### config.mk
export PLATFORM = ihp-sg13g2
export DESIGN_NAME = paint_region
export DESIGN_NICKNAME = d
export VERILOG_FILES = /design/src/rtl/paint_region.sv
export SDC_FILE = /design/constraint.sdc
export NUM_CORES = 1
export LEC_CHECK = 0
export BUFFER_PORTS_ARGS = -buffer_cell sg13g2_buf_4
export CAP_MARGIN = 20
export CORE_MARGIN = 20
export CORE_UTILIZATION = 40
export CTS_CLUSTER_SIZE = 4
export DETAILED_ROUTE_END_ITERATION = 10
export PLACE_DENSITY = 0.67
export SLEW_MARGIN = 0
export SYNTH_ARGS = -nofsm -noshare
export SYNTH_HDL_FRONTEND = slang
export SYNTH_SLANG_ARGS = --single-unit
### constraint.sdc
create_clock -name clk_33m -period 2.6 [get_ports clk_33m]
set_input_delay 0.78 -clock clk_33m [delete_from_list [all_inputs] [get_ports clk_33m]]
set_output_delay 0.78 -clock clk_33m [all_outputs]
set_load 0.1 [all_outputs]
### src/rtl/paint_region.sv
// Rectangle fill engine: raster-order pixel writes with valid/ready backpressure.
// Optional screen clipping is enabled by defining PAINT_REGION_CLIP_EN.
module paint_region #(
  parameter int COOR_WIDTH    = 12,
  parameter int SCREEN_W      = 1280,
  parameter int SCREEN_H      = 300,
  parameter int PALETTE_WIDTH = 2
) (
  input  logic                     clk_33m,
  input  logic                     rst_n,
  input  logic                     start,
  input  logic [COOR_WIDTH-1:0]    rect_x,
  input  logic [COOR_WIDTH-1:0]    rect_y,
  input  logic [COOR_WIDTH-1:0]    rect_w,
  input  logic [COOR_WIDTH-1:0]    rect_h,
  input  logic [PALETTE_WIDTH-1:0] palette_a,
  input  logic [PALETTE_WIDTH-1:0] palette_b,
  input  logic                     mode,
  output logic [COOR_WIDTH-1:0]    write_x,
  output logic [COOR_WIDTH-1:0]    write_y,
  output logic [PALETTE_WIDTH-1:0] write_palette,
  output logic                     write_valid,
  input  logic                     write_ready,
  output logic                     busy,
  output logic                     done
);

  localparam logic [1:0] IDLE  = 2'd0;
  localparam logic [1:0] PAINT = 2'd1;
  localparam logic [1:0] DONE  = 2'd2;

  logic [1:0]               state;
  logic [COOR_WIDTH-1:0]    bx, by, bw, bh, dx, dy;
  logic [PALETTE_WIDTH-1:0] pa, pb;
  logic                     md;
  logic [COOR_WIDTH-1:0]    eff_w, eff_h;
  logic                     row_end, last, fire;

`ifdef PAINT_REGION_CLIP_EN
  localparam logic [COOR_WIDTH-1:0] SW = COOR_WIDTH'(SCREEN_W);
  localparam logic [COOR_WIDTH-1:0] SH = COOR_WIDTH'(SCREEN_H);
  logic [COOR_WIDTH-1:0] room_w, room_h;

  always_comb begin
    room_w = SW - rect_x;
    room_h = SH - rect_y;
    eff_w  = '0;
    eff_h  = '0;
    if (rect_x < SW)
      eff_w = (rect_w < room_w) ? rect_w : room_w;
    if (rect_y < SH)
      eff_h = (rect_h < room_h) ? rect_h : room_h;
  end
`else
  assign eff_w = rect_w;
  assign eff_h = rect_h;
`endif

  assign write_valid = (state == PAINT);
  assign busy        = (state == PAINT);
  assign done        = (state == DONE);

  assign row_end = (dx == bw - 1'b1);
  assign last    = row_end && (dy == bh - 1'b1);
  assign fire    = write_valid && write_ready;

  always_comb begin
    write_x       = '0;
    write_y       = '0;
    write_palette = '0;
    if (write_valid) begin
      write_x       = bx + dx;
      write_y       = by + dy;
      write_palette = (md && (dx[0] ^ dy[0])) ? pb : pa;
    end
  end

  always_ff @(posedge clk_33m or negedge rst_n) begin
    if (!rst_n) begin
      state <= IDLE;
      bx    <= '0;
      by    <= '0;
      bw    <= '0;
      bh    <= '0;
      dx    <= '0;
      dy    <= '0;
      pa    <= '0;
      pb    <= '0;
      md    <= 1'b0;
    end else begin
      case (state)
        IDLE: begin
          if (start) begin
            bx    <= rect_x;
            by    <= rect_y;
            bw    <= eff_w;
            bh    <= eff_h;
            pa    <= palette_a;
            pb    <= palette_b;
            md    <= mode;
            dx    <= '0;
            dy    <= '0;
            // An empty region still reports completion.
            state <= (eff_w == '0 || eff_h == '0) ? DONE : PAINT;
          end
        end
        PAINT: begin
          if (fire) begin
            if (last) begin
              dx    <= '0;
              dy    <= '0;
              state <= DONE;
            end else if (row_end) begin
              dx <= '0;
              dy <= dy + 1'b1;
            end else begin
              dx <= dx + 1'b1;
            end
          end
        end
        DONE:    state <= IDLE;
        default: state <= IDLE;
      endcase
    end
  end

endmodule

==> out/qor.yml, run 1 <==
die:
  n_tap_cell: 0
  initial_utilization: 0.418
  die_y_um: 197
  core-area_sq_um: 23700
  die_area_sq_um: 39000
  num_rows: 40
  io_pins: 86
  die_x_um: 197
route:
  drtPass1Iterations: 4
  dr.first_iter.drc_count: 230
  final_antenna_net_count: 0
  metal2_length_um: 10300
  wl_metal4_um: 527
  dr_wl_metal3_um: 9350
  routedWlPerCell_um: 26.3
  via_per_inst: 6.10
  vias: 4684
  drc_errors: 0
  finalWirelength_um: 20200
clocking:
  ctsHtreeMaxLevel: 4
  clk_latency_ns: 0.31
  cts_inserted_buffers: 17
  clk_pin_slew_ns: 0.03
  numClockSinks: 79
  cts_tree: "built"
  hold_buffers: 0
  clockBufferDepth: 2
  root_buffer: "buf_8"
place:
  gp_congestion: 0.526
  dp_hpwl_um: 15700
  place_inst: 705
  port_buffers: 85
synth:
  syn-mean-instance-area_sq_um: 16.1
  yosysUniqueCellTypes: 38
  syn_nets: 671
  syn_area_sq_um: 9910
  ys.flop_type: "dfrbpq_1"
  yosysTopAreaCellShare: 0.390
  synthTopCellsByArea: "dfrbpq_1, mux2_1, xnor2_1"
  synth_area_leader_cell: "dfrbpq_1"
  ys_warn_count: 1
  ys_seq_elements: 79
  synth_cells: 614
  ys_seq_area_frac: 0.390
global_route:
  grt_use_total: 0.0701
  grt_pass1_wl_um: 31800
  grt_remaining_overflow: 0
  grt_pass1_vias: 4908
  antenna_found_initial: 0
  grt_max_degree: 17
sta:
  final.setup.worst_slack_ns: -0.138
  tightest_slew_ns: 0.306
  period_minus_slack_ns: 2.74
  finalHoldViolCount: 0
  fin_skew_ns: 0.0222
  period_share: 1.05
  whs_ns: 0.324
  drv_fanout: 1
  max_freq_mhz: 365
  finalSetupViolCount: 6
  relSlewSlack: 0.878
  rsz0062_at_grt: "yes"
  report.final.slew_viol_count: 0
setup_path:
  path_class: "flip-flop to primary output"
  critPathArrivalTime_ns: 1.96
  cp-start-kind: "flip-flop"
  worst_ep_required_time_ns: 1.82
  path_buf_inv: 4
  critPathSlowestCell: "a221oi_1"
  max_stage_delay_ns: 0.21
  crit_fanout: 3
  crit_family: "compound AO/OA/AOI/OAI gates"
  end_kind: "primary output"
  cp_cell_sequence: "a21o_1 -> a221oi_1 -> buf_2 -> buf_1 -> or3_1 -> nand2_2 -> a221oi_1 -> buf_2 -> o21ai_1 -> o21ai_1 -> mux2_1 -> buf_8"
cells_and_area:
  num_antenna_cells: 0
  area.growth.synth_to_final_pct: 23.8
  fin_nets: 826
  drive_above_1_share: 0.203
  finalNonFillerCells: 768
run:
  max_cap_violations: 0
worst_hold_path:
  hp-class: "flip-flop to flip-flop"
status:
  violations: "fanout limit, setup timing"
  status: "complete, but fails checks"
## placed cells by master, fill, tap and decap left out, types with 9 or more instances in the layout
| master | netlist | final |
|---|---|---|
| o21ai_1 | 47 | 47 |
| nand3_1 | 16 | 16 |
| inv_1 | 20 | 21 |
| buf_8 | 5 | 11 |
| a21o_1 | 22 | 22 |
| dfrbpq_1 | 79 | 65 |
| nand2_1 | 49 | 48 |
| nor4_2 | 12 | 13 |
| buf_16 | 1 | 16 |
| nor4_1 | 12 | 11 |
| nand4_1 | 9 | 9 |
| xor2_1 | 17 | 17 |
| nor3_1 | 14 | 14 |
| and2_1 | 10 | 10 |
| mux2_1 | 62 | 62 |
| dfrbpq_2 | 0 | 14 |
| or2_1 | 12 | 12 |
| nor2_1 | 48 | 43 |
| buf_2 | 5 | 12 |
| a21oi_1 | 19 | 18 |
| and3_1 | 9 | 9 |
| nand2b_1 | 17 | 17 |
| xnor2_1 | 41 | 41 |
| a221oi_1 | 9 | 9 |
| buf_1 | 34 | 90 |
| buf_4 | 6 | 75 |
## registers in the layout, summed over array words and instances, names as in the netlist
signal / cells
pa: 2
bh: 12
state: 2
md: 1
pb: 2
bw: 12
dy: 12
by: 12
bx: 12
dx: 12
## stage by stage
stage	TNS, ns	area (sq um)	setup WS, ns	utilization
5_1_grt	-1.92	12300	-0.356	0.517
4_1_cts	-0.278	12100	-0.106	0.510
2_1_floorplan	-0.219	9940	-0.157	-
3_5_place_dp	0	11000	0.0747	0.465
6_report	-0.461	12300	-0.138	0.517
3_3_place_gp	0	11000	0.154	0.465
## routing by layer
metal	GRT usage	vias to the layer above	share of wire
Metal5	0	-	0
Metal4	0.00239	0	0.026
Metal3	0.117	92	0.46
Metal2	0.166	2082	0.51
Metal1	-	2510	-
## what timing repair did
item                                    4_1_cts  5_1_grt
setup buffers                                33       14
gates cloned                                  0        0
pin swaps                                    14       17
resized for setup                            21       19
endpoints found under the setup margin        7       12
## cell usage after synthesis (6+ instances only)
cell type / instances
and3_1: 9
buf_4: 6
a21oi_1: 19
mux2_1: 62
nand2b_1: 17
nor4_2: 12
nand3_1: 16
nand3b_1: 7
or2_1: 12
nor2b_1: 7
inv_1: 20
xor2_1: 17
nand2_1: 49
xnor2_1: 41
buf_1: 34
nand4_1: 9
o21ai_1: 47
nor2_1: 48
nor4_1: 12
and2_1: 10
nor3_1: 14
a221oi_1: 9
a21o_1: 22
dfrbpq_1: 79
## path summary, 6_finish.rpt
path | from | end | slack (ns) | cells past startpoint
min in group asynchronous | rst_n | bw[7] | 0.69 | 1
max in group asynchronous | rst_n | bx[10] | 1.35 | 3
worst min-delay path | pa[1] | pa[1] | 0.32 | 1
worst min register to register | pa[1] | pa[1] | 0.32 | 1
worst max-delay path | by[0] | write_y[10] | -0.14 | 12
worst max register to register | bw[1] | dy[2] | 0.54 | 10
## final cells by class
cell class / instances / area, sq um
Fill cell: 1340 / 11500
Multi-Input combinational cell: 464 / 5430
Sequential cell: 79 / 3900
Timing Repair Buffer: 187 / 2090
Clock buffer: 17 / 749
Inverter: 20 / 109
Clock inverter: 1 / 5.44
## cells by family after synthesis
logic type / share of synthesized area
buf+inv: 0.0657
mux: 0.113
compound gates: 0.110
xor+xnor: 0.0849
flops: 0.390
simple gates: 0.235
Power of run 1 is not shown: default switching activity piles up to over one toggle a cycle in this logic, so the estimate is an artifact.
==> inputs of run 2 (changes only) <==
Clock period 2.6 ns to 3.5 ns, I/O delays scaled along.
==> run 2 against run 1 <==
The flow finishes with violations (fanout limit). Clock-buffer cell count did not move. Register-to-register slack better by 0.83 ns. Die area is the same. Critical path type unchanged. Largest cell class unchanged. Highest routed layer is now Metal5.
==> out/qor.yml, run 2 (synthesis gave the netlist of run 1 again) <==
clocking:
  cts_inserted_buffers: 17  # unchanged
  ctsResizeCount: 0  # -100%
  root_buffer: "buf_8"
  cts_setup_buffers: 0  # -100%
  numClockSinks: 79  # unchanged
  clk_latency_ns: 0.30  # about the same
  cts_tree: "built"
  ctsHtreeMaxLevel: 4  # unchanged
  hold_buffers: 0  # unchanged
  clk_pin_slew_ns: 0.03  # about the same
  clockBufferDepth: 2  # unchanged
pwr:
  ir_worst_vdd_v: 0.0210
  cellPowerDensity_nw_per_um2: 503
  p_leak_nw: 825
cells_and_area:
  nFillCells: 1385  # +3.4%
  seq_area_sq_um: 3870  # -0.65%
  multiInputGateArea_sq_um: 5390  # -0.70%
  fin_util: 0.494  # -0.0230
  num_antenna_cells: 0  # unchanged
  final_common_cell: "buf_4"
  mostFrequentLayoutCells: "buf_4, dfrbpq_1, mux2_1"
  drive_above_1_share: 0.170  # -0.0330
  final_area_sq_um: 11700  # -4.4%
  fin_nets: 775  # -6.2%
  area.growth.synth_to_final_pct: 18.3
sta:
  finalSetupViolCount: 0  # -6
  fin_skew_ns: 0.00732  # -0.0149 ns
  period_minus_slack_ns: 3.14
  setup-tns-final_ns: 0  # +0.461 ns
  final.setup.worst_slack_ns: 0.363  # +0.500 ns
  report.final.slew_viol_count: 0  # unchanged
  tightest_slew_ns: 0.360  # +0.0539 ns
  drv_fanout: 1  # unchanged
  whs_ns: 0.323  # -0.000766 ns
  finalHoldViolCount: 0  # unchanged
  period_share: 0.896
  rsz0062_at_grt: "no"
  max_freq_mhz: 319
  relSlewSlack: 0.856  # -0.0215
run:
  max_cap_violations: 0  # unchanged
setup_path:
  cp_common_cell: "o21ai_1"
  end_kind: "primary output"
  cp-start-kind: "flip-flop"
  critPathArrivalTime_ns: 2.09  # +0.13 ns
  path_buf_inv: 1  # -3
  cp_cell_sequence: "a21o_1 -> a221oi_1 -> or2_1 -> o21ai_1 -> a221oi_1 -> o21ai_1 -> o21ai_1 -> mux2_1 -> buf_4"
  path_class: "flip-flop to primary output"
  critPathSlowestCell: "a221oi_1"
  max_stage_delay_ns: 0.27  # +0.06 ns
  crit_family: "compound AO/OA/AOI/OAI gates"
  worst_ep_required_time_ns: 2.45  # +0.63 ns
  crit_fanout: 5  # +2
place:
  place_area_sq_um: 11000  # -0.46%
  port_buffers: 85  # unchanged
  gp_congestion: 0.523  # -0.55%
  dp_slack_ns: 0.654  # +0.580 ns
  dp_hpwl_um: 15300  # -2.2%
global_route:
  grt_max_degree: 17  # unchanged
  grt_use_total: 0.0677  # -0.00237
  grt_remaining_overflow: 0  # unchanged
  antenna_found_initial: 0  # unchanged
  grt_pass1_vias: 4638  # -5.5%
  grt_pass1_wl_um: 30400  # -4.5%
status:
  violations: "fanout limit"
  status: "complete, but fails checks"
die:
  n_tap_cell: 0  # unchanged
  core-area_sq_um: 23700  # unchanged
  initial_utilization: 0.418  # unchanged
  die_x_um: 197  # unchanged
  die_y_um: 197  # unchanged
  num_rows: 40  # unchanged
  io_pins: 86  # unchanged
  die_area_sq_um: 39000  # unchanged
route:
  drc_errors: 0  # unchanged
  final_antenna_net_count: 0  # unchanged
  vias: 4458  # -4.8%
  dr.first_iter.drc_count: 155  # -33%
  drtPass1Iterations: 4  # unchanged
  routedWlPerCell_um: 26.7  # +1.6%
  via_per_inst: 6.22  # +1.9%
  finalWirelength_um: 19200  # -5.1%
worst_hold_path:
  hp-class: "flip-flop to flip-flop"
## run 2: changes by cell type in the layout (fill, tap and decap cells not counted), sizes merged
cell	delta
buf	-51
## run 2: routing by layer
layer   global-route usage  vias up  wire, um
Metal4            0.000228        6       255
Metal5                   0        -        33
Metal3               0.114       73      9120
Metal1                   -     2391         -
Metal2               0.161     1988      9760
## run 2: per-stage QoR
stage | cells | power [mW]
after global routing | 717 | 6.20
after detailed placement | 699 | 4.95
after CTS | 717 | 5.95
after global placement | 699 | 4.89
final | 717 | 5.90
after floorplan | 614 | 4.27
## run 2: final timing paths
path	depth (start not counted)	startpoint	slack, ns	endpoint
min reg2reg	1	pa[1]	0.32	pa[1]
min	1	pa[1]	0.32	pa[1]
max	9	by[0]	0.36	write_y[10]
max reg2reg	10	bh[0]	1.37	dy[8]
max in group asynchronous	4	rst_n	1.71	by[8]
min in group asynchronous	1	rst_n	0.96	bw[5]
## run 2: power breakdown
part           switching [mW]  internal [mW]  total, mW
clock network           0.296          0.684      0.981
logic                    1.91           1.05       2.96
registers               0.253           1.71       1.97
total                    2.46           3.45       5.90
## run 2: cell type report
class	count	share of cell area
clock inverter	1	0.000464
inverter	20	0.00928
multi-input combinational	464	0.460
sequential	79	0.330
clock buffer	17	0.0639
timing repair buffer	136	0.137
Note: power is estimated with default switching activity, not from simulation.
==> inputs of run 3 (changes only) <==
Settings changed: CORE_UTILIZATION 40 to 60, PLACE_DENSITY 0.67 to 0.92, SLEW_MARGIN 0 to 10.
Clock period 3.5 ns to 3.97 ns, I/O delays scaled along.
==> run 3 against run 2 <==
The run still ends with fanout limit unresolved. Final cell count down 0.42%. Critical path depth unchanged. Sequential share of layout area up 1.1 points. Non-clock buffer count down 3. Worst setup slack better by 0.24 ns. Worst hold slack better by 0.00073 ns. Critical endpoint unchanged. Highest routed layer unchanged.
==> out/qor.yml, run 3 (synthesis gave the netlist of run 1 again) <==
route:
  via_per_inst: 6.52  # +4.9%
  dr.first_iter.drc_count: 300  # +94%
  drtPass1Iterations: 4  # unchanged
  drc_errors: 0  # unchanged
  final_antenna_net_count: 0  # unchanged
  vias: 4656  # +4.4%
  routedWlPerCell_um: 26.3  # -1.5%
  finalWirelength_um: 18800  # -1.9%
cells_and_area:
  num_antenna_cells: 0  # unchanged
  area.growth.synth_to_final_pct: 14.5
  drive_above_1_share: 0.171  # +0.000715
  fin_nets: 772  # -0.39%
  nFillCells: 706  # -49%
  final_common_cell: "buf_4"
  mostFrequentLayoutCells: "buf_4, dfrbpq_1, mux2_1"
sta:
  max_freq_mhz: 297
  relSlewSlack: 0.838  # -0.0179
  fin_skew_ns: 0.00575  # -0.00158 ns
  period_minus_slack_ns: 3.37
  tightest_slew_ns: 0.405  # +0.0450 ns
  drv_fanout: 1  # unchanged
  report.final.slew_viol_count: 0  # unchanged
  rsz0062_at_grt: "no"
  setup-tns-final_ns: 0  # unchanged
  period_share: 0.849
  finalHoldViolCount: 0  # unchanged
  finalSetupViolCount: 0  # unchanged
global_route:
  grt_util_metal2: 0.235  # +0.0739
  antenna_found_initial: 0  # unchanged
  grt_pass1_wl_um: 30100  # -0.92%
  grt_pass1_vias: 4625  # -0.28%
  gr-usage-metal3: 0.140  # +0.0252
  grt_remaining_overflow: 0  # unchanged
  use_metal4: 0  # -0.000228
  grt_use_total: 0.0908  # +0.0231
  grt_busiest_layer: "Metal2"
  grt_max_degree: 17  # unchanged
setup_path:
  cp-endpoint: "write_y[10]"
  cp_common_cell: "o21ai_1"
  path_class: "flip-flop to primary output"
  worst_ep_required_time_ns: 2.78  # +0.33 ns
  cp_cell_sequence: "a21o_1 -> a221oi_1 -> or2_1 -> o21ai_1 -> a221oi_1 -> o21ai_1 -> o21ai_1 -> mux2_1 -> buf_4"
  r2r-start: "bh[0]"
  r2r_end: "dy[7]"
  critPathSlowestCell: "a221oi_1"
  end_kind: "primary output"
  max_stage_delay_ns: 0.29  # +0.02 ns
  reg2reg_depth: 10  # unchanged
  critPathArrivalTime_ns: 2.18  # +0.09 ns
  crit_fanout: 8  # +3
  r2r_slack_ns: 1.84  # +0.47 ns
  cp-start-kind: "flip-flop"
  startpoint: "dy[3]"
die:
  num_rows: 33  # -18%
  io_pins: 86  # unchanged
  die_y_um: 169  # -15%
  die_x_um: 169  # -15%
  n_tap_cell: 0  # unchanged
  initial_utilization: 0.620  # +0.202
  die_area_sq_um: 28400  # -27%
  core-area_sq_um: 16000  # -33%
clocking:
  cts_tree: "built"
  clk_pin_slew_ns: 0.03  # about the same
  cts_inserted_buffers: 17  # unchanged
  clk_latency_ns: 0.33  # +0.03 ns
  cts_setup_buffers: 0  # unchanged
  root_buffer: "buf_4"
  ctsResizeCount: 0  # unchanged
  hold_buffers: 0  # unchanged
  clockBufferDepth: 2  # unchanged
  ctsHtreeMaxLevel: 4  # unchanged
  numClockSinks: 79  # unchanged
worst_hold_path:
  hp-class: "flip-flop to flip-flop"
place:
  dp_hpwl_um: 15100  # -1.5%
  port_buffers: 85  # unchanged
  gp_congestion: 0.551  # +5.3%
run:
  max_cap_violations: 0  # unchanged
status:
  status: "complete, but fails checks"
  violations: "fanout limit"
-- run 3: how the worst min path moves through the flow --
stage	cells past startpoint	from	slack [ns]	endpoint
after floorplan	1	pa[0]	0.30	pa[0]
after detailed placement	1	pb[1]	0.31	pb[1]
after CTS	1	pb[1]	0.33	pb[1]
after global routing	1	pb[1]	0.33	pb[1]
after global placement	1	pa[1]	0.31	pa[1]
final	1	pb[1]	0.32	pb[1]
-- run 3: routing by layer --
layer	part of all wire	wire length [um]	up-vias
Metal1	-	-	2393
Metal2	0.52	9840	2102
Metal3	0.44	8190	159
Metal4	0.041	775	2
Metal5	0.00011	2	-
-- run 3: layout make-up --
cell class / count / area (sq um) / area share
multi-input cells: 464 / 5390 / 0.475
repair buffers: 133 / 1580 / 0.139
clock buffers: 17 / 392 / 0.0345
inverters: 20 / 109 / 0.00959
flip-flops and latches: 79 / 3870 / 0.341
clock inverters: 1 / 5.44 / 0.000480
-- run 3: stage by stage --
step           utilization  worst slack [ns]  hold slack [ns]  std cells  instance area [sq um]
3_3_place_gp         0.685              1.05            0.312        696                  11000
6_report             0.710             0.599            0.324        714                  11300
3_5_place_dp         0.685             0.938            0.315        696                  11000
2_1_floorplan            -             0.731            0.299        614                   9910
5_1_grt              0.710             0.413            0.332        714                  11300
4_1_cts              0.710             0.586            0.327        714                  11300
-- run 3: critical path: cells and delay by family (launching register included) --
kind	cells	cell delay, ns
buffers and inverters	1	0.14
AOI/OAI and AO/OA	6	1.11
and+or+nand+nor	1	0.17
muxes	1	0.19
DFF	1	0.25
Power of run 3 is left out for the same reason.
